--- src/rtl/risc_pkg.sv ---
// Shared definitions for the fetch stage: instruction field positions,
// word geometry and the fetch FSM state encoding.
package risc_pkg;

    localparam int INSTR_W = 32;
    localparam int PC_STEP = 4;

    localparam int OPC_HI = 31;
    localparam int OPC_LO = 26;
    localparam int FN_HI  = 5;
    localparam int FN_LO  = 0;

    typedef enum logic [1:0] {
        S_REQ  = 2'd0,
        S_WAIT = 2'd1,
        S_FULL = 2'd2,
        S_DROP = 2'd3
    } fetch_state_e;

endpackage

--- src/rtl/instr_fetch_unit_if.sv ---
// Fetch-unit bus bundle: instruction-memory handshake, redirect input and
// the decode-side valid/ready channel. master = fetch unit, slave = its peers.
interface instr_fetch_unit_if #(
    parameter int ADDR_W = 32,
    parameter int CNT_W  = 16
);
    import risc_pkg::*;

    logic                imem_req;
    logic [ADDR_W-1:0]   imem_addr;
    logic                imem_gnt;
    logic                imem_rvalid;
    logic [INSTR_W-1:0]  imem_rdata;

    logic                redirect;
    logic [ADDR_W-1:0]   redirect_pc;

    logic                out_valid;
    logic                out_ready;
    logic [INSTR_W-1:0]  out_instr;
    logic [ADDR_W-1:0]   out_pc;
    logic [5:0]          out_opcode;
    logic [5:0]          out_fn;
    logic [CNT_W-1:0]    deliv_cnt;

    modport master (
        output imem_req, imem_addr, out_valid, out_instr, out_pc,
               out_opcode, out_fn, deliv_cnt,
        input  imem_gnt, imem_rvalid, imem_rdata, redirect, redirect_pc,
               out_ready
    );

    modport slave (
        input  imem_req, imem_addr, out_valid, out_instr, out_pc,
               out_opcode, out_fn, deliv_cnt,
        output imem_gnt, imem_rvalid, imem_rdata, redirect, redirect_pc,
               out_ready
    );

endinterface

--- src/rtl/fetch_pc_reg.sv ---
// Program counter: word-aligned redirect load takes priority over the
// sequential +4 step; wraps naturally at the top of the address space.
module fetch_pc_reg
    import risc_pkg::*;
#(
    parameter int              ADDR_W   = 32,
    parameter logic [ADDR_W-1:0] RESET_PC = '0
) (
    input  logic              clk,
    input  logic              rst,
    input  logic              load_i,
    input  logic [ADDR_W-1:0] target_i,
    input  logic              incr_i,
    output logic [ADDR_W-1:0] pc_o
);

    logic [ADDR_W-1:0] pc_q;
    logic [ADDR_W-1:0] pc_d;

    always_comb begin
        pc_d = pc_q;
        if (load_i) begin
            pc_d = {target_i[ADDR_W-1:2], 2'b00};
        end else if (incr_i) begin
            pc_d = pc_q + ADDR_W'(PC_STEP);
        end
    end

    always_ff @(posedge clk or negedge rst) begin
        if (!rst) begin
            pc_q <= RESET_PC;
        end else begin
            pc_q <= pc_d;
        end
    end

    assign pc_o = pc_q;

endmodule

--- src/rtl/instr_fetch_unit.sv ---
// Instruction fetch unit: one outstanding memory request, single-entry
// output buffer to decode, redirects flush fetched or in-flight words.
//
// state  | meaning
// S_REQ  | requesting pc from memory, waiting for grant
// S_WAIT | request granted, waiting for response data
// S_FULL | instruction held for decode
// S_DROP | redirected while in flight, discarding the stale response
module instr_fetch_unit
    import risc_pkg::*;
#(
    parameter int                ADDR_W   = 32,
    parameter logic [ADDR_W-1:0] RESET_PC = 32'h0000_0000,
    parameter int                CNT_W    = 16
) (
    input  logic               clk,
    input  logic               rst,
    instr_fetch_unit_if.master bus
);

    fetch_state_e       state_q, state_d;
    logic [INSTR_W-1:0] instr_q, instr_d;
    logic [ADDR_W-1:0]  opc_pc_q, opc_pc_d;
    logic [CNT_W-1:0]   cnt_q, cnt_d;
    logic [ADDR_W-1:0]  pc;
    logic               pc_incr;
    logic               capture;
    logic               cnt_incr;
    logic               req_c;
    logic               valid_c;

    fetch_pc_reg #(
        .ADDR_W   (ADDR_W),
        .RESET_PC (RESET_PC)
    ) u_pc (
        .clk      (clk),
        .rst      (rst),
        .load_i   (bus.redirect),
        .target_i (bus.redirect_pc),
        .incr_i   (pc_incr),
        .pc_o     (pc)
    );

    always_comb begin
        state_d  = state_q;
        pc_incr  = 1'b0;
        capture  = 1'b0;
        cnt_incr = 1'b0;
        req_c    = 1'b0;
        valid_c  = 1'b0;
        case (state_q)
            S_REQ: begin
                req_c = !bus.redirect;
                if (!bus.redirect && bus.imem_gnt) begin
                    state_d = S_WAIT;
                end
            end
            S_WAIT: begin
                if (bus.imem_rvalid) begin
                    if (bus.redirect) begin
                        state_d = S_REQ;
                    end else begin
                        capture = 1'b1;
                        pc_incr = 1'b1;
                        state_d = S_FULL;
                    end
                end else if (bus.redirect) begin
                    state_d = S_DROP;
                end
            end
            S_DROP: begin
                if (bus.imem_rvalid) begin
                    state_d = S_REQ;
                end
            end
            S_FULL: begin
                valid_c = 1'b1;
                // A redirect kills the held word even if decode takes it now.
                if (bus.redirect) begin
                    state_d = S_REQ;
                end else if (bus.out_ready) begin
                    cnt_incr = 1'b1;
                    state_d  = S_REQ;
                end
            end
            default: state_d = S_REQ;
        endcase
    end

    always_comb begin
        instr_d  = capture  ? bus.imem_rdata : instr_q;
        opc_pc_d = capture  ? pc             : opc_pc_q;
        cnt_d    = cnt_incr ? cnt_q + 1'b1   : cnt_q;
    end

    always_ff @(posedge clk or negedge rst) begin
        if (!rst) begin
            state_q  <= S_REQ;
            instr_q  <= '0;
            opc_pc_q <= '0;
            cnt_q    <= '0;
        end else begin
            state_q  <= state_d;
            instr_q  <= instr_d;
            opc_pc_q <= opc_pc_d;
            cnt_q    <= cnt_d;
        end
    end

    assign bus.imem_req   = req_c & rst;
    assign bus.imem_addr  = {pc[ADDR_W-1:2], 2'b00};
    assign bus.out_valid  = valid_c;
    assign bus.out_instr  = instr_q;
    assign bus.out_pc     = opc_pc_q;
    assign bus.out_opcode = instr_q[OPC_HI:OPC_LO];
    assign bus.out_fn     = instr_q[FN_HI:FN_LO];
    assign bus.deliv_cnt  = cnt_q;

endmodule

--- src/flat_wrapper.sv ---
// flat-port wrapper written by rule: the top's interface ports become plain ports
module instr_fetch_unit_flat import risc_pkg::*;
#(
    parameter int                ADDR_W   = 32,
    parameter logic [ADDR_W-1:0] RESET_PC = 32'h0000_0000,
    parameter int                CNT_W    = 16
)
  (clk, rst, bus_imem_req, bus_imem_addr, bus_out_valid, bus_out_instr, bus_out_pc, bus_out_opcode, bus_out_fn, bus_deliv_cnt, bus_imem_gnt, bus_imem_rvalid, bus_imem_rdata, bus_redirect, bus_redirect_pc, bus_out_ready);
  instr_fetch_unit_if #(.ADDR_W(ADDR_W), .CNT_W(CNT_W)) bus_i ();
  input  logic clk;
  input  logic rst;
  output wire logic [$bits(bus_i.imem_req)-1:0] bus_imem_req;
  output wire logic [$bits(bus_i.imem_addr)-1:0] bus_imem_addr;
  output wire logic [$bits(bus_i.out_valid)-1:0] bus_out_valid;
  output wire logic [$bits(bus_i.out_instr)-1:0] bus_out_instr;
  output wire logic [$bits(bus_i.out_pc)-1:0] bus_out_pc;
  output wire logic [$bits(bus_i.out_opcode)-1:0] bus_out_opcode;
  output wire logic [$bits(bus_i.out_fn)-1:0] bus_out_fn;
  output wire logic [$bits(bus_i.deliv_cnt)-1:0] bus_deliv_cnt;
  input wire logic [$bits(bus_i.imem_gnt)-1:0] bus_imem_gnt;
  input wire logic [$bits(bus_i.imem_rvalid)-1:0] bus_imem_rvalid;
  input wire logic [$bits(bus_i.imem_rdata)-1:0] bus_imem_rdata;
  input wire logic [$bits(bus_i.redirect)-1:0] bus_redirect;
  input wire logic [$bits(bus_i.redirect_pc)-1:0] bus_redirect_pc;
  input wire logic [$bits(bus_i.out_ready)-1:0] bus_out_ready;
  assign bus_imem_req = bus_i.imem_req;
  assign bus_imem_addr = bus_i.imem_addr;
  assign bus_out_valid = bus_i.out_valid;
  assign bus_out_instr = bus_i.out_instr;
  assign bus_out_pc = bus_i.out_pc;
  assign bus_out_opcode = bus_i.out_opcode;
  assign bus_out_fn = bus_i.out_fn;
  assign bus_deliv_cnt = bus_i.deliv_cnt;
  assign bus_i.imem_gnt = bus_imem_gnt;
  assign bus_i.imem_rvalid = bus_imem_rvalid;
  assign bus_i.imem_rdata = bus_imem_rdata;
  assign bus_i.redirect = bus_redirect;
  assign bus_i.redirect_pc = bus_redirect_pc;
  assign bus_i.out_ready = bus_out_ready;
  instr_fetch_unit #(.ADDR_W(ADDR_W), .RESET_PC(RESET_PC), .CNT_W(CNT_W)) u_core (.clk(clk), .rst(rst), .bus(bus_i));
endmodule
--- config.mk ---
export PLATFORM = ihp-sg13g2
export DESIGN_NAME = instr_fetch_unit_flat
export DESIGN_NICKNAME = d
export VERILOG_FILES = /design/src/rtl/risc_pkg.sv /design/src/rtl/instr_fetch_unit_if.sv /design/src/rtl/fetch_pc_reg.sv /design/src/rtl/instr_fetch_unit.sv /design/src/flat_wrapper.sv
export SDC_FILE = /design/constraint.sdc
export NUM_CORES = 1
export LEC_CHECK = 0
export ABC_AREA = 0
export BUFFER_PORTS_ARGS = -buffer_cell sg13g2_buf_4
export CAP_MARGIN = 20
export CORE_ASPECT_RATIO = 0.6
export CORE_MARGIN = 22
export CORE_UTILIZATION = 41
export CTS_CLUSTER_SIZE = 4
export DETAILED_ROUTE_END_ITERATION = 12
export PLACE_DENSITY = 0.68
export SYNTH_ARGS = -nofsm -noshare
export SYNTH_HDL_FRONTEND = slang
export SYNTH_SLANG_ARGS = --single-unit
--- constraint.sdc ---
create_clock -name clk -period 2.1 [get_ports clk]
set_input_delay 0.105 -clock clk [delete_from_list [all_inputs] [get_ports clk]]
set_output_delay 0.105 -clock clk [all_outputs]
set_load 0.005 [all_outputs]
--- ihp-sg13g2_excerpts/config.mk ---
# From ihp-sg13g2/config.mk (excerpt)
# A value set with ?= is a default, which the design's own settings replace.
export DONT_USE_CELLS += \
sg13g2_lgcp_1 \
sg13g2_sighold \
sg13g2_slgcp_1 \
sg13g2_dfrbp_2
export MIN_ROUTING_LAYER    ?= Metal2
export MAX_ROUTING_LAYER    ?= Metal5
--- ihp-sg13g2_excerpts/tech.lef ---
# From ihp-sg13g2/lef/sg13g2_tech.lef (excerpt)
LAYER Metal2
  TYPE ROUTING ;
  DIRECTION VERTICAL ;
  PITCH 0.48 ;
  WIDTH 0.20 ;
END Metal2
LAYER Metal3
  TYPE ROUTING ;
  DIRECTION HORIZONTAL ;
  PITCH 0.42 ;
  WIDTH 0.20 ;
END Metal3
LAYER Metal4
  TYPE ROUTING ;
  DIRECTION VERTICAL ;
  PITCH 0.48 ;
  WIDTH 0.20 ;
END Metal4
LAYER Metal5
  TYPE ROUTING ;
  DIRECTION HORIZONTAL ;
  PITCH 0.42 ;
  WIDTH 0.20 ;
END Metal5
# From ihp-sg13g2/lef/sg13g2_stdcell.lef (excerpt)
SITE CoreSite
  CLASS CORE ;
  SIZE 0.48 BY 3.78 ;
END CoreSite
--- ihp-sg13g2_excerpts/setRC.tcl ---
# From ihp-sg13g2/setRC.tcl (excerpt)
# Resistance in kohm and capacitance in pF, per um of wire. Final timing uses extracted values instead.
set_layer_rc -layer Metal2 -resistance 2.53519E-03 -capacitance 1.69121E-04
set_layer_rc -layer Metal3 -resistance 1.54329E-03 -capacitance 1.82832E-04
set_layer_rc -layer Metal4 -resistance 6.31424E-04 -capacitance 1.66454E-04
set_layer_rc -layer Metal5 -resistance 6.84051E-04 -capacitance 8.57431E-05
set_wire_rc -signal -resistance 2.07259E-03 -capacitance 1.73072E-04
set_wire_rc -clock -resistance 2.48603E-03 -capacitance 1.44812E-04
--- ihp-sg13g2_excerpts/cells.lib ---
/* Excerpt of the cell library that the flow read, with its values unchanged. It holds, for a
   selection of cell families, the type with the most total area after synthesis (run 1). It also
   covers part of the worst setup path after layout (run 1). Delay tables are given for some arcs of
   that path, cut to the rows and columns near its slews and loads. Of an arc's conditions, only
   those that set its delay on the path are kept. Other cells, attributes and tables are omitted. */
/* ihp-sg13g2/lib/sg13g2_stdcell_typ_1p20V_25C.lib */
library (sg13g2_stdcell_typ_1p20V_25C) {
  delay_model : table_lookup;
  capacitive_load_unit (1,pf);
  leakage_power_unit : "1pW";
  time_unit : "1ns";
  voltage_unit : "1V";
  nom_temperature : 25;
  nom_voltage : 1.2;
  operating_conditions (sg13g2_stdcell_typ_1p20V_25C) {
    process : 1;
    temperature : 25;
    voltage : 1.2;
  }
  lu_table_template (TIMING_DELAY_7x7ds1) {
    variable_1 : input_net_transition;
    variable_2 : total_output_net_capacitance;
  }
  cell (sg13g2_buf_1) {
    area : 7.2576;
    pin (X) {
      direction : "output";
      function : "A";
      timing () {
        related_pin : "A";
        timing_sense : positive_unate;
        timing_type : combinational;
        cell_rise (TIMING_DELAY_7x7ds1) {
          index_1 ("0.174, 0.3294");
          index_2 ("0.0234, 0.039, 0.0648");
          values ( \
            "0.170779, 0.214343, 0.286279", \
            "0.202704, 0.246186, 0.317797" \
          );
        }
      }
    }
    pin (A) {
      direction : "input";
      capacitance : 0.00226339;
    }
  }
  cell (sg13g2_dfrbpq_1) {
    area : 48.9888;
    cell_leakage_power : 510.516;
    pin (Q) {
      direction : "output";
      function : "IQ";
      timing () {
        related_pin : "CLK";
        timing_sense : non_unate;
        timing_type : rising_edge;
        cell_fall (TIMING_DELAY_7x7ds1) {
          index_1 ("0.0186, 0.0966");
          index_2 ("0.0234, 0.039");
          values ( \
            "0.209118, 0.243731", \
            "0.246853, 0.281603" \
          );
        }
      }
    }
    pin (CLK) {
      direction : "input";
      capacitance : 0.00276968;
    }
    pin (D) {
      direction : "input";
      capacitance : 0.00141962;
    }
    pin (RESET_B) {
      direction : "input";
      capacitance : 0.00508666;
    }
    ff (IQ,IQN) {
      clear : "RESET_B'";
      clocked_on : "CLK";
      next_state : "D";
    }
  }
  cell (sg13g2_mux2_1) {
    area : 18.144;
    cell_leakage_power : 246.339;
    pin (X) {
      direction : "output";
      function : "(!S*A0)+(S*A1)";
    }
    pin (A0) {
      direction : "input";
      capacitance : 0.00278055;
    }
    pin (A1) {
      direction : "input";
      capacitance : 0.00288461;
    }
    pin (S) {
      direction : "input";
      capacitance : 0.00505031;
    }
  }
  cell (sg13g2_nand2_1) {
    area : 7.2576;
    cell_leakage_power : 81.2456;
    pin (Y) {
      direction : "output";
      function : "!(A*B)";
    }
    pin (A) {
      direction : "input";
      capacitance : 0.00288593;
    }
    pin (B) {
      direction : "input";
      capacitance : 0.00297812;
    }
  }
  cell (sg13g2_nand3b_1) {
    area : 12.7008;
    pin (Y) {
      direction : "output";
      function : "!(!A_N*B*C)";
      timing () {
        related_pin : "A_N";
        timing_sense : positive_unate;
        timing_type : combinational;
        cell_fall (TIMING_DELAY_7x7ds1) {
          index_1 ("0.0966, 0.174, 0.3294");
          index_2 ("0.0234, 0.039");
          values ( \
            "0.245637, 0.339225", \
            "0.265134, 0.35891", \
            "0.292877, 0.386609" \
          );
        }
      }
    }
    pin (A_N) {
      direction : "input";
      capacitance : 0.00222256;
    }
    pin (B) {
      direction : "input";
      capacitance : 0.00297309;
    }
    pin (C) {
      direction : "input";
      capacitance : 0.00298984;
    }
  }
  cell (sg13g2_nand4_1) {
    area : 10.8864;
    pin (Y) {
      direction : "output";
      function : "!(A*B*C*D)";
      timing () {
        related_pin : "B";
        timing_sense : negative_unate;
        timing_type : combinational;
        cell_fall (TIMING_DELAY_7x7ds1) {
          index_1 ("0.0966, 0.174, 0.3294");
          index_2 ("0.001, 0.0234");
          values ( \
            "0.0971045, 0.281225", \
            "0.115536, 0.311595", \
            "0.142168, 0.366828" \
          );
        }
      }
    }
    pin (A) {
      direction : "input";
      capacitance : 0.00287103;
    }
    pin (B) {
      direction : "input";
      capacitance : 0.00301034;
    }
    pin (C) {
      direction : "input";
      capacitance : 0.00302907;
    }
    pin (D) {
      direction : "input";
      capacitance : 0.00299934;
    }
  }
  cell (sg13g2_nor4_2) {
    area : 21.7728;
    pin (Y) {
      direction : "output";
      function : "!(A+B+C+D)";
      timing () {
        related_pin : "C";
        timing_sense : negative_unate;
        timing_type : combinational;
        cell_rise (TIMING_DELAY_7x7ds1) {
          index_1 ("0.174, 0.3294");
          index_2 ("0.001, 0.0468, 0.078");
          values ( \
            "0.13108, 0.416917, 0.602156", \
            "0.153907, 0.466131, 0.653109" \
          );
        }
      }
    }
    pin (A) {
      direction : "input";
      capacitance : 0.00575888;
    }
    pin (B) {
      direction : "input";
      capacitance : 0.00571716;
    }
    pin (C) {
      direction : "input";
      capacitance : 0.00567206;
    }
    pin (D) {
      direction : "input";
      capacitance : 0.00553397;
    }
  }
  cell (sg13g2_o21ai_1) {
    area : 9.072;
    pin (Y) {
      direction : "output";
      function : "!((A1+A2)*B1)";
      timing () {
        related_pin : "A2";
        timing_sense : negative_unate;
        timing_type : combinational;
        cell_rise (TIMING_DELAY_7x7ds1) {
          index_1 ("0.0186, 0.0966");
          index_2 ("0.001, 0.0234");
          values ( \
            "0.0584838, 0.216364", \
            "0.0878974, 0.251992" \
          );
        }
      }
    }
    pin (A1) {
      direction : "input";
      capacitance : 0.00337155;
    }
    pin (A2) {
      direction : "input";
      capacitance : 0.0033406;
    }
    pin (B1) {
      direction : "input";
      capacitance : 0.00320963;
    }
  }
  cell (sg13g2_xnor2_1) {
    area : 14.5152;
    cell_leakage_power : 194.767;
    pin (Y) {
      direction : "output";
      function : "!(A^B)";
    }
    pin (A) {
      direction : "input";
      capacitance : 0.00562179;
    }
    pin (B) {
      direction : "input";
      capacitance : 0.00508831;
    }
  }
  cell (sg13g2_xor2_1) {
    area : 14.5152;
    pin (X) {
      direction : "output";
      function : "(A^B)";
      timing () {
        related_pin : "B";
        timing_sense : positive_unate;
        timing_type : combinational;
        when : "!A";
        cell_fall (TIMING_DELAY_7x7ds1) {
          index_1 ("0.0966, 0.174");
          index_2 ("0.001, 0.0234");
          values ( \
            "0.112178, 0.174534", \
            "0.133433, 0.197358" \
          );
        }
      }
    }
    pin (A) {
      direction : "input";
      capacitance : 0.00574527;
    }
    pin (B) {
      direction : "input";
      capacitance : 0.00513561;
    }
  }
}
-- After elaboration in Yosys (flattened, before gate mapping)
Index checks and enable logic that the tools add are counted.
- reduce and logical (&&, ||, !) cells: 5
- order comparisons: 0
- mux-type cells: 18
- equality and inequality tests: 7
- shift operators: 0
- add/sub/neg operators: 2
- bitwise logic cells: 1
- $mul: 0
- divide/modulo/power cells: 0
- operators with widths (operator ; count):
    32-bit two-way mux ; 2
    32-bit by 3-bit adder with 32-bit output, second input constant ; 1
    16-bit by 1-bit adder with 16-bit output, second input constant ; 1
    2-bit two-way mux ; 7
    1-bit two-way mux ; 8
    2-bit case mux with 4 select lines ; 1
    3-bit != test, second input constant ; 2
    2-bit equality test, second input constant ; 2
    4-bit AND reduction ; 1
    2-bit by 1-bit equality test with 1-bit output, second input constant ; 1
    2-bit zero test ; 1
    2-bit by 1-bit != test with 1-bit output, second input constant ; 1
    2-bit != test, second input constant ; 1
    2-bit nonzero test ; 1
    1-bit AND ; 1
    1-bit logical AND ; 1
    1-bit zero test ; 1
- input port bits: 70
- bits in read-only memories: 0
- memories: 0
- register bits: 114
- RAM bits: 0
- latch bits: 0
- output and inout bits: 126

-- Depth between registers and ports, before layout
Gate-level depths: netlist (run 1).
- word-level depth: 5
- depth in mapped cells: 7

-- By module
A second synthesis (run 1) with hierarchy kept.
- cells, all modules: 405
- area total of the unflattened synthesis: 9043.0 µm²
- by module, submodules not included (module ; instances ; sequential area each (µm²) ; cells each ; area each (µm²)):
    instr_fetch_unit ; 1 ; 4017.1 ; 222 ; 6045.6
    fetch_pc_reg ; 1 ; 1469.7 ; 183 ; 2997.4

-- Worst setup path before layout (run 1)
No wires, ideal clock.
- path kind: reg2reg
- start: register u_core.u_pc.pc_q[18], in the netlist u_core.u_pc.pc_o[18]
- end: register u_core.u_pc.pc_q[28], in the netlist u_core.u_pc.pc_o[28]
- required time: 1983 ps
- slack: 902 ps
- stages on the path, launching flop included: 7
- data arrival time: 1081 ps
- library setup time: 117 ps
- cells stage by stage: dfrbpq_1 -> and3_1 -> buf_4 -> nand3_1 -> nor4_1 -> xor2_1 -> mux2_1
- cells in the longest elaborated chain, start to end: 3
- RTL lines (element ; RTL line ; text):
    start, declared ; fetch_pc_reg.sv:17 ; logic [ADDR_W-1:0] pc_q;
    start signal, assigned ; fetch_pc_reg.sv:33 ; pc_q <= pc_d;
    32-bit by 3-bit adder with 32-bit output ; fetch_pc_reg.sv:25 ; pc_d = pc_q + ADDR_W'(PC_STEP);
    32-bit two-way mux ; fetch_pc_reg.sv:24 ; end else if (incr_i) begin
    32-bit two-way mux ; fetch_pc_reg.sv:22 ; if (load_i) begin
Every way passes these cells. The select of a mux whose other input is x is not followed.
A chain may end at the register's enable or synchronous reset.

-- Worst setup path in the final report (run 1)
- start: register u_core.state_q[1]
- end: register u_core.u_pc.pc_q[19], in the netlist u_core.u_pc.pc_o[19]
- cells in the longest elaborated chain, start to end: 3
- RTL lines (element ; RTL line ; text):
    start, declared ; instr_fetch_unit.sv:21 ; fetch_state_e state_q, state_d;
    start signal, assigned ; instr_fetch_unit.sv:103 ; state_q <= state_d;
    2-bit by 1-bit equality test with 1-bit output ; instr_fetch_unit.sv:51 ; case (state_q)
    1-bit two-way mux ; instr_fetch_unit.sv:51 ;
    2-bit nonzero test (no source line) ; - ;
Every way passes these cells.

-- The excerpt's cells in the synthesized netlist (run 1)
- cells by type (cell ; count ; area of all instances (µm²)):
    dfrbpq_1 ; 110 ; 5388.8
    mux2_1 ; 64 ; 1161.2
    xnor2_1 ; 25 ; 362.9
    xor2_1 ; 21 ; 304.8
    nand2_1 ; 37 ; 268.5
    o21ai_1 ; 29 ; 263.1
    buf_1 ; 28 ; 203.2
    nand4_1 ; 17 ; 185.1
    nor4_2 ; 4 ; 87.1
    nand3b_1 ; 1 ; 12.7
    types not in the excerpt (17) ; 68 ; 680.4
    total ; 404 ; 8917.8

-- Cell delays on the worst setup path of the routed design (run 1)
Extracted parasitics: loads include the wires, and delays are computed at the effective capacitance, not at the whole load.
- path kind: reg2reg
- clock arrival at the launching flip-flop: 0.2894 ns
- arcs (cell ; arc ; edge in and out ; input wire delay (ns) ; slew at the input (ns) ; load (pF) ; cell delay (ns) ; output arrival (ns)):
    dfrbpq_1 ; CLK -> Q ; rise -> fall ; 0.0000 ; 0.0295 ; 0.0319 ; 0.2330 ; 0.5224
    nand3b_1 ; A_N -> Y ; fall -> fall ; 0.0002 ; 0.1031 ; 0.0329 ; 0.3037 ; 0.8263
    nor4_2 ; C -> Y ; fall -> rise ; 0.0008 ; 0.2896 ; 0.0224 ; 0.2904 ; 1.1176
    buf_1 ; A -> X ; rise -> rise ; 0.0002 ; 0.2586 ; 0.0466 ; 0.2523 ; 1.3701
    nand4_1 ; B -> Y ; rise -> fall ; 0.0010 ; 0.1951 ; 0.0075 ; 0.1775 ; 1.5486
    xor2_1 ; B -> X ; fall -> fall ; 0.0001 ; 0.1324 ; 0.0087 ; 0.1437 ; 1.6924
    o21ai_1 ; A2 -> Y ; fall -> rise ; 0.0001 ; 0.0848 ; 0.0020 ; 0.0906 ; 1.7831
- data arrival time: 1.7831 ns
- required time: 2.2669 ns
- slack: 0.4838 ns

==> impl_metrics.env, run 1 <==
export IMPL_syn_area_sq_um=8920
export IMPL_synthFlopType="dfrbpq_1"
export IMPL_dr_pass1_iters=4
export IMPL_crit_family="simple AND/OR/NAND/NOR gates"
export IMPL_numCtsBuffers=17
export IMPL_path_cells="nand3b_1 -> nor4_2 -> buf_1 -> nand4_1 -> xor2_1 -> o21ai_1"
export IMPL_finalSetupTns_ns=0
export IMPL_power_density_nw_per_um2=531
export IMPL_end_kind="flop"
export IMPL_timing_hold_ws_ns=0.0179
export IMPL_path_buf_inv=1
export IMPL_gp_congestion=0.559
export IMPL_worstSkewPairLatency_ns=0.30
export IMPL_diodes=0
export IMPL_avgSynthCellArea_sq_um=22.1
export IMPL_fin_crit_sh_pct=77.0
export IMPL_cpPeakStageDelay_ns=0.30
export IMPL_cts_root_buf="buf_8"
export IMPL_rows=30
export IMPL_cts_tree="built"
export IMPL_route_metal4_wl_microns=35
export IMPL_die_width_microns=234
export IMPL_seq_area_frac_synth_pct=60.4
export IMPL_cts_max_level=4
export IMPL_slew_violations=0
export IMPL_drt_iter0_drc=96
export IMPL_yosys_area_top_type="dfrbpq_1"
export IMPL_synth_area_leaders="dfrbpq_1, mux2_1, xnor2_1"
export IMPL_taps=0
export IMPL_areaGrowthSynthToFinish_pct=51.2
export IMPL_rsz0062_at_grt="no"
export IMPL_hold_violations=0
export IMPL_critPathKind="flop to flop"
export IMPL_io_pin_count=196
export IMPL_clk_pin_slew_ns=0.03
export IMPL_crit_slowest_cell="nand3b_1"
export IMPL_startpoint_type="flop"
export IMPL_outcome="finished with violations"
export IMPL_cp_data_arrival_time_ns=1.78
export IMPL_worst_pin_slew_ns=0.347
export IMPL_comb_power_share_pct=21.0
export IMPL_gr_usage_all_layers_pct=7.77
export IMPL_period_minus_slack_ns=1.62
export IMPL_postRouteAntennaNets=0
export IMPL_nFillCells=990
export IMPL_finalSetupViolations=0
export IMPL_cts_max_path_buffers=2
export IMPL_power_frac_seq_pct=54.8
export IMPL_die_height_microns=158
export IMPL_ys_types=27
export IMPL_synth_top_area_share_pct=60.4
export IMPL_final_nets=754
export IMPL_switching_share_pct=18.7
export IMPL_synthCells=404
export IMPL_fmax_ghz=0.619
export IMPL_crit_fanout=8
export IMPL_p_leak_nw=644
export IMPL_topRoutingLayerUsed="Metal4"
export IMPL_post_dp_hpwl_microns=16600
export IMPL_crit_required_ns=2.27
export IMPL_post_route_drc_count=0
export IMPL_internal_power_mw=5.82
export IMPL_route_vias_total=3829
export IMPL_grt_max_degree=17
export IMPL_gr_total_overflow=0
export IMPL_clkPwrFrac_pct=24.3
export IMPL_core_area_sq_um=21600
export IMPL_max_slew_margin_pct=86.1
export IMPL_die_area_sq_um=37100
export IMPL_grt_pass1_wl_microns=32300
export IMPL_first_global_vias=4313
export IMPL_maxCapViolations=0
export IMPL_fin_skew_ns=0.00779
export IMPL_viasPerCell=5.60
export IMPL_port_buffers=189
export IMPL_clock_sinks=110
export IMPL_cts_setup_buffers=0
export IMPL_wirelength_metal2_microns=11800
export IMPL_hold_class="input port to flop"
export IMPL_switching_power_mw=1.34
export IMPL_antenna_found_initial=0
export IMPL_wl_per_cell_microns=31.4
export IMPL_violations="max-fanout violations"
export IMPL_routed_wl_microns=21500
export IMPL_ys_ff_latch=110
export IMPL_drv_fanout=1
export IMPL_route_metal3_wl_microns=9610
export IMPL_ys_warn_count=1
export IMPL_initial_core_util_pct=41.4
export IMPL_ir_worst_vdd_mv=10.3
export IMPL_drive_gt1_share_pct=31.7
-- metrics by stage --
step                      setup slack (ns)  util (%)  area [sq um]  std cells  power (mW)
after floorplan                      0.902         -          8940        407        4.29
after global placement               0.498      54.3         11700        602        5.34
after detailed placement             0.472      54.3         11700        602        5.37
after CTS                            0.449      62.4         13500        682        7.20
after global routing                 0.322      62.6         13500        684        7.43
final                                0.484      62.6         13500        684        7.16
-- synth_stat cells, types with 2 or more instances --
| cell | n |
|---|---|
| and2_1 | 4 |
| and3_1 | 5 |
| and4_1 | 5 |
| buf_1 | 28 |
| buf_2 | 5 |
| buf_4 | 4 |
| dfrbpq_1 | 110 |
| inv_1 | 6 |
| mux2_1 | 64 |
| nand2_1 | 37 |
| nand3_1 | 11 |
| nand4_1 | 17 |
| nor2_1 | 6 |
| nor2b_1 | 3 |
| nor3_1 | 10 |
| nor4_1 | 2 |
| nor4_2 | 4 |
| o21ai_1 | 29 |
| or2_1 | 2 |
| xnor2_1 | 25 |
| xor2_1 | 21 |
-- state kept, by name (all words and copies together), names as in the netlist --
| signal | flops |
|---|---|
| u_core.u_pc.pc_o | 30 |
| u_core.bus.out_pc | 30 |
| u_core.bus.out_instr | 32 |
| u_core.state_q | 2 |
| u_core.bus.deliv_cnt | 16 |
-- per-layer routing --
metal   up-vias  global-route usage (%)
Metal1     2033                       -
Metal2     1782                    19.0
Metal3       14                    12.9
Metal4        0                       0
Metal5        -                       0
-- cell usage in the layout, fill, tap and decap left out, types with 10 or more instances in the layout --
cell type / instances
buf_1: 38
buf_16: 16
buf_4: 189
dfrbpq_1: 110
dlygate4sd3_1: 63
mux2_1: 64
nand2_1: 37
nand3_1: 11
nand4_1: 17
nor3_1: 10
o21ai_1: 29
xnor2_1: 25
xor2_1: 21
-- timing repair --
action,CTS,global route
gates resized for setup,0,0
hold buffers,61,2
endpoints found under the hold margin,64,2
-- worst paths after layout --
check                                      endpoint                     start  slack, ns  cells after the start
max                            u_core.u_pc.pc_o[19]         u_core.state_q[1]       0.48                      6
min                        u_core.bus.out_instr[24]        bus_imem_rdata[24]       0.02                      2
max reg2reg                    u_core.u_pc.pc_o[19]         u_core.state_q[1]       0.48                      6
min reg2reg                u_core.bus.deliv_cnt[15]  u_core.bus.deliv_cnt[15]       0.28                      1
max in group asynchronous      u_core.u_pc.pc_o[30]                       rst       0.98                      5
min in group asynchronous   u_core.bus.deliv_cnt[6]                       rst       0.38                      2
-- worst register-to-register path, stage delays in order, from the launching register on --
cell,delay [ns]
dfrbpq_1,0.23
nand3b_1,0.30
nor4_2,0.29
buf_1,0.25
nand4_1,0.18
xor2_1,0.14
o21ai_1,0.09
-- area by class of cell --
type                    count  area [sq um]  share of cell area (%)
clock buffers              17           749                    5.56
clock inverters             2          10.9                  0.0807
inverters                   6          32.7                   0.242
multi-input cells         250          3180                    23.6
flip-flops and latches    110          5390                    40.0
tie cells                   4          29.0                   0.215
repair buffers            295          4090                    30.4
-- power groups by stage --
stage / sequential, mW / clock, mW / combinational [mW]
after global routing: 3.98 / 1.84 / 1.61
final: 3.92 / 1.74 / 1.50
after detailed placement: 3.94 / 0 / 1.44
after CTS: 3.92 / 1.77 / 1.52
after floorplan: 3.86 / 0 / 0.426
after global placement: 3.92 / 0 / 1.42
-- logic make-up (layout without fill, tap and decap cells) --
group	count (synthesis)	after routing	share of synthesized area [%]
AO/OA/AOI/OAI	30	30	3.09
XOR/XNOR	46	46	7.49
buffers and inverters	43	320	3.80
flip-flops	110	110	60.4
multiplexers	65	65	13.2
other	1	4	0.0814
AND/OR/NAND/NOR	109	109	11.9
Power figures use the tool's default switching activity.
==> run 2, diff against run 1 <==
==> constraint.sdc (replaced) <==
create_clock -name clk -period 1.56 [get_ports clk]
set_input_delay 0.078 -clock clk [delete_from_list [all_inputs] [get_ports clk]]
set_output_delay 0.078 -clock clk [all_outputs]
set_load 0.005 [all_outputs]
==> run 2 against run 1 <==
  * Combinational power is 37% higher
  * Final cell count is 2.3% higher
  * Global-route usage is 0.20 points higher
  * The run still ends with max-fanout violations unresolved
  * Via count is 2.2% higher
==> impl_metrics.env, run 2 (synthesized netlist as in run 1, its figures left out) <==
export IMPL_timing_hold_ws_ns=0.0165
export IMPL_cts_max_path_buffers=2
export IMPL_clk_pin_slew_ns=0.03
export IMPL_gp_congestion=0.560
export IMPL_fin_crit_sh_pct=90.4
export IMPL_cts_tree="built"
export IMPL_wl_per_cell_microns=31.6
export IMPL_violations="max-fanout violations"
export IMPL_ff2ff_path_depth=6
export IMPL_hold_class="input port to flop"
export IMPL_final_nets=770
export IMPL_critPathKind="flop to flop"
export IMPL_grt_pass1_wl_microns=33100
export IMPL_p_leak_nw=636
export IMPL_die_height_microns=158
export IMPL_routed_wl_microns=22100
export IMPL_final_common_cell="buf_4"
export IMPL_path_buf_inv=1
export IMPL_reg2reg_from="u_core.u_pc.pc_o[7]"
export IMPL_post_route_drc_count=0
export IMPL_outcome="finished with violations"
export IMPL_rsz0062_at_grt="no"
export IMPL_min_to="u_core.state_q[0]"
export IMPL_crit_start="u_core.u_pc.pc_o[7]"
export IMPL_cts_max_level=4
export IMPL_finalSetupTns_ns=0
export IMPL_path_cells="nand4_1 -> or4_1 -> buf_2 -> nor3_1 -> xnor2_1 -> o21ai_1"
export IMPL_ir_worst_vdd_mv=9.77
export IMPL_startpoint_type="flop"
export IMPL_crit_family="simple AND/OR/NAND/NOR gates"
export IMPL_r2r_setup_slack_ns=0.15
export IMPL_reg2reg_to="u_core.u_pc.pc_o[26]"
export IMPL_end_kind="flop"
export IMPL_drive_gt1_share_pct=31.4
export IMPL_route_metal3_wl_microns=9910
export IMPL_core_area_sq_um=21600
export IMPL_setup_slack_ns=0.150
export IMPL_die_width_microns=234
export IMPL_drt_iter0_drc=102
export IMPL_dp_slack_ns=0.0843
export IMPL_power_mw=9.65
export IMPL_taps=0
export IMPL_postRouteAntennaNets=0
export IMPL_rows=30
export IMPL_hold_violations=0
export IMPL_antenna_found_initial=0
export IMPL_maxCapViolations=0
export IMPL_worstSkewPairLatency_ns=0.29
export IMPL_hp_start="bus_imem_rvalid"
export IMPL_route_vias_total=3915
export IMPL_fin_skew_ns=0.00429
export IMPL_diodes=0
export IMPL_drv_fanout=1
export IMPL_gr_usage_all_layers_pct=7.97
export IMPL_crit_slowest_cell="or4_1"
export IMPL_viasPerCell=5.59
export IMPL_min_path_cells=3
export IMPL_crit_required_ns=1.73
export IMPL_gr_total_overflow=0
export IMPL_grt_max_degree=17
export IMPL_die_area_sq_um=37100
export IMPL_topRoutingLayerUsed="Metal5"
export IMPL_max_slew_margin_pct=86.8
export IMPL_power_density_nw_per_um2=707
export IMPL_wirelength_metal2_microns=12100
export IMPL_cpPeakStageDelay_ns=0.29
export IMPL_cts_root_buf="buf_8"
export IMPL_areaGrowthSynthToFinish_pct=53.0
export IMPL_finalSetupViolations=0
export IMPL_largest_register_ffs=32
export IMPL_worst_pin_slew_ns=0.332
export IMPL_crit_fanout=8
export IMPL_cp_data_arrival_time_ns=1.58
export IMPL_period_minus_slack_ns=1.41
export IMPL_dr_pass1_iters=4
export IMPL_numCtsBuffers=17
export IMPL_fmax_ghz=0.709
export IMPL_clock_sinks=110
export IMPL_slew_violations=0
export IMPL_port_buffers=189
export IMPL_post_dp_hpwl_microns=17300
export IMPL_final_cell_mix="buf_4, dfrbpq_1, mux2_1, dlygate4sd3_1, buf_1"
export IMPL_io_pin_count=196
export IMPL_route_metal4_wl_microns=39
export IMPL_cp_depth=6
export IMPL_first_global_vias=4399
export IMPL_initial_core_util_pct=41.4
## run 2: cell count changes in the layout (fill, tap and decap cells not counted), sizes merged
cell | previous run | this run
dlygate4sd3 | 63 | 64
buf | 249 | 264
## run 2: final cells by class
class,count,area [sq um]
Inverter,6,32.7
Multi-Input combinational cell,250,3180
Tie cell,4,29.0
Clock buffer,17,749
Clock inverter,2,10.9
Sequential cell,110,5390
Fill cell,989,7910
Timing Repair Buffer,311,4250
## run 2: metrics by stage
stage / cells / instance area, sq um / utilization (%)
6_report: 700 / 13600 / 63.3
3_5_place_dp: 611 / 11800 / 54.7
3_3_place_gp: 611 / 11800 / 54.7
5_1_grt: 700 / 13600 / 63.3
4_1_cts: 694 / 13600 / 63.1
2_1_floorplan: 407 / 8940 / -
## run 2: per-layer routing
metal | up-vias | GRT usage [%]
Metal1 | 2067 | -
Metal2 | 1824 | 19.8
Metal3 | 22 | 12.9
Metal4 | 2 | 0
Metal5 | - | 0
## run 2: worst max path at each step
stage | slack, ns | to
floorplan | 0.36 | u_core.u_pc.pc_o[28]
global placement | 0.17 | u_core.u_pc.pc_o[30]
detailed placement | 0.08 | u_core.u_pc.pc_o[26]
CTS | 0.05 | u_core.u_pc.pc_o[26]
global route | 0.03 | u_core.u_pc.pc_o[28]
finish | 0.15 | u_core.u_pc.pc_o[26]
## run 2: worst min-delay path, stage by stage
cell and delay, ns:
buf_4 0.08, nor2b_1 0.04, a21o_1 0.08
## run 2: report_power, final
part	switching (mW)	internal, mW
registers	0.382	4.88
logic	0.631	1.42
clock network	0.796	1.54
total	1.81	7.84
## run 2: timing repair
action | in CTS | in global routing
endpoints found under the setup margin | 0 | 3
resized for setup | 0 | 1
hold buffers | 64 | 0
setup buffers | 0 | 6
endpoints found under the hold margin | 65 | 0
==> run 3, diff against run 2 <==
--- a/config.mk
+++ b/config.mk
@@ -8,7 +8,6 @@
 export ABC_AREA = 0
 export BUFFER_PORTS_ARGS = -buffer_cell sg13g2_buf_4
 export CAP_MARGIN = 20
-export CORE_ASPECT_RATIO = 0.6
 export CORE_MARGIN = 22
 export CORE_UTILIZATION = 41
 export CTS_CLUSTER_SIZE = 4
==> run 3 against run 2 <==
  * The flow still finishes with violations (max-fanout violations)
  * Worst hold slack gained 0.0014 ns
  * Total power shrank 0.54%
  * Global-route usage shrank 0.24 points
  * Worst setup slack lost 0.00051 ns
  * Maximum frequency is essentially flat
  * Core utilization grew 0.72 points
  * Cell area shrank 0.68%
  * Sequential cell count is the same
  * Clock-buffer cell count is the same
  * Die area shrank 1.1%
  * Clock skew grew 0.00066 ns
  * Largest cell class unchanged
  * Highest routed layer is now Metal4
==> impl_metrics.env, run 3 (synthesized netlist as in run 1, its figures left out) <==
export IMPL_outcome="finished with violations"
export IMPL_violations="max-fanout violations"
export IMPL_die_area_sq_um=36700
export IMPL_rows=38
export IMPL_dr_pass1_iters=4
export IMPL_antenna_found_initial=0
export IMPL_fin_crit_sh_pct=90.4
export IMPL_place_area_sq_um=11700
export IMPL_viasPerCell=5.52
export IMPL_final_area_sq_um=13600
export IMPL_stdcell_count=692
export IMPL_cp_data_arrival_time_ns=1.59
export IMPL_crit_required_ns=1.73
export IMPL_drv_fanout=1
export IMPL_wl_per_cell_microns=30.3
export IMPL_cts_max_path_buffers=2
export IMPL_p_leak_nw=617
export IMPL_setup_slack_ns=0.149
export IMPL_r2r_setup_slack_ns=0.15
export IMPL_wirelength_metal2_microns=11200
export IMPL_numCtsBuffers=17
export IMPL_grt_pass1_wl_microns=31300
export IMPL_dp_cells=609
export IMPL_initial_core_util_pct=42.1
export IMPL_fmax_ghz=0.709
export IMPL_first_global_vias=4250
export IMPL_min_to="u_core.state_q[0]"
export IMPL_io_pin_count=196
export IMPL_final_cell_mix="buf_4, dfrbpq_1, mux2_1, dlygate4sd3_1, buf_1"
export IMPL_reg2reg_to="u_core.bus.out_pc[7]"
export IMPL_gr_total_overflow=0
export IMPL_core_area_sq_um=21200
export IMPL_startpoint_type="flop"
export IMPL_route_vias_total=3822
export IMPL_diodes=0
export IMPL_gr_usage_all_layers_pct=7.73
export IMPL_period_minus_slack_ns=1.41
export IMPL_max_slew_margin_pct=89.3
export IMPL_clock_sinks=110
export IMPL_port_buffers=189
export IMPL_cts_root_buf="buf_8"
export IMPL_worst_pin_slew_ns=0.267
export IMPL_gp_congestion=0.587
export IMPL_crit_fanout=8
export IMPL_power_frac_seq_pct=54.9
export IMPL_drive_gt1_share_pct=31.5
export IMPL_route_metal3_wl_microns=9590
export IMPL_dp_slack_ns=0.114
export IMPL_cts_setup_buffers=0
export IMPL_taps=0
export IMPL_timing_hold_ws_ns=0.0178
export IMPL_route_metal4_wl_microns=239
export IMPL_final_common_cell="buf_4"
export IMPL_end_kind="flop"
export IMPL_critPathKind="flop to flop"
export IMPL_die_height_microns=191
export IMPL_areaGrowthSynthToFinish_pct=52.0
export IMPL_worstSkewPairLatency_ns=0.30
export IMPL_maxCapViolations=0
export IMPL_die_width_microns=191
export IMPL_reg2reg_from="u_core.state_q[0]"
export IMPL_min_path_cells=3
export IMPL_ir_worst_vdd_mv=7.92
export IMPL_routed_wl_microns=21000
export IMPL_cts_max_level=4
export IMPL_switching_share_pct=18.3
export IMPL_post_route_drc_count=0
export IMPL_hold_class="input port to flop"
export IMPL_grt_max_degree=17
export IMPL_hp_start="bus_imem_rvalid"
export IMPL_internal_power_mw=7.84
export IMPL_slew_violations=0
export IMPL_largest_register_ffs=32
export IMPL_comb_power_share_pct=21.1
export IMPL_power_density_nw_per_um2=708
export IMPL_finalSetupTns_ns=0
export IMPL_cts_tree="built"
export IMPL_post_dp_hpwl_microns=16600
export IMPL_postRouteAntennaNets=0
export IMPL_final_nets=762
export IMPL_clk_pin_slew_ns=0.03
export IMPL_hold_violations=0
export IMPL_ff2ff_path_depth=6
export IMPL_drt_iter0_drc=171
export IMPL_clkPwrFrac_pct=24.0
export IMPL_fin_skew_ns=0.00495
export IMPL_rsz0062_at_grt="no"
export IMPL_finalSetupViolations=0
export IMPL_switching_power_mw=1.76
run 3: final cells by class:
type | count | area [sq um]
Sequential cell | 110 | 5390
Fill cell | 956 | 7610
Inverter | 6 | 32.7
Clock buffer | 17 | 749
Clock inverter | 2 | 10.9
Timing Repair Buffer | 303 | 4160
Tie cell | 4 | 29.0
Multi-Input combinational cell | 250 | 3180
run 3: metrics by stage:
step	utilization (%)	total power, mW
CTS	64.0	9.67
detailed placement	55.5	7.23
global placement	55.5	7.20
global route	64.0	9.97
floorplan	-	5.77
finish	64.0	9.60
run 3: routing by layer:
layer   up-vias  part of all wire [%]  GRT usage (%)
Metal2     1734                    53           19.3
Metal4        0                   1.1              0
Metal1     2049                     -              -
Metal3       39                    46           12.4
Metal5        -                     0              0
run 3: how the worst max path moves through the flow:
stage | to | from | cells past startpoint
2_1_floorplan | u_core.u_pc.pc_o[28] | u_core.u_pc.pc_o[18] | 6
3_5_place_dp | u_core.u_pc.pc_o[13] | u_core.state_q[0] | 7
5_1_grt | u_core.bus.out_pc[7] | u_core.state_q[0] | 6
4_1_cts | u_core.u_pc.pc_o[13] | u_core.state_q[0] | 7
3_3_place_gp | u_core.u_pc.pc_o[19] | u_core.state_q[0] | 7
6_report | u_core.bus.out_pc[7] | u_core.state_q[0] | 6
run 3: worst max-delay path, stage by stage (launching register included):
cell and delay (ns):
dfrbpq_1 0.23, nand3b_1 0.18, buf_1 0.16, nor2_1 0.09, buf_2 0.17, buf_1 0.25, mux2_1 0.21
run 3: what timing repair did:
action	in CTS	in global routing
resized for setup	0	1
hold buffers	64	0
setup endpoints to repair	0	1
hold endpoints to repair	64	0
run 3: power groups by stage:
stage	registers [mW]	clock network (mW)	logic, mW
global placement	5.28	0	1.92
detailed placement	5.29	0	1.94
floorplan	5.20	0	0.573
global route	5.35	2.44	2.18
finish	5.27	2.30	2.03
CTS	5.27	2.35	2.05
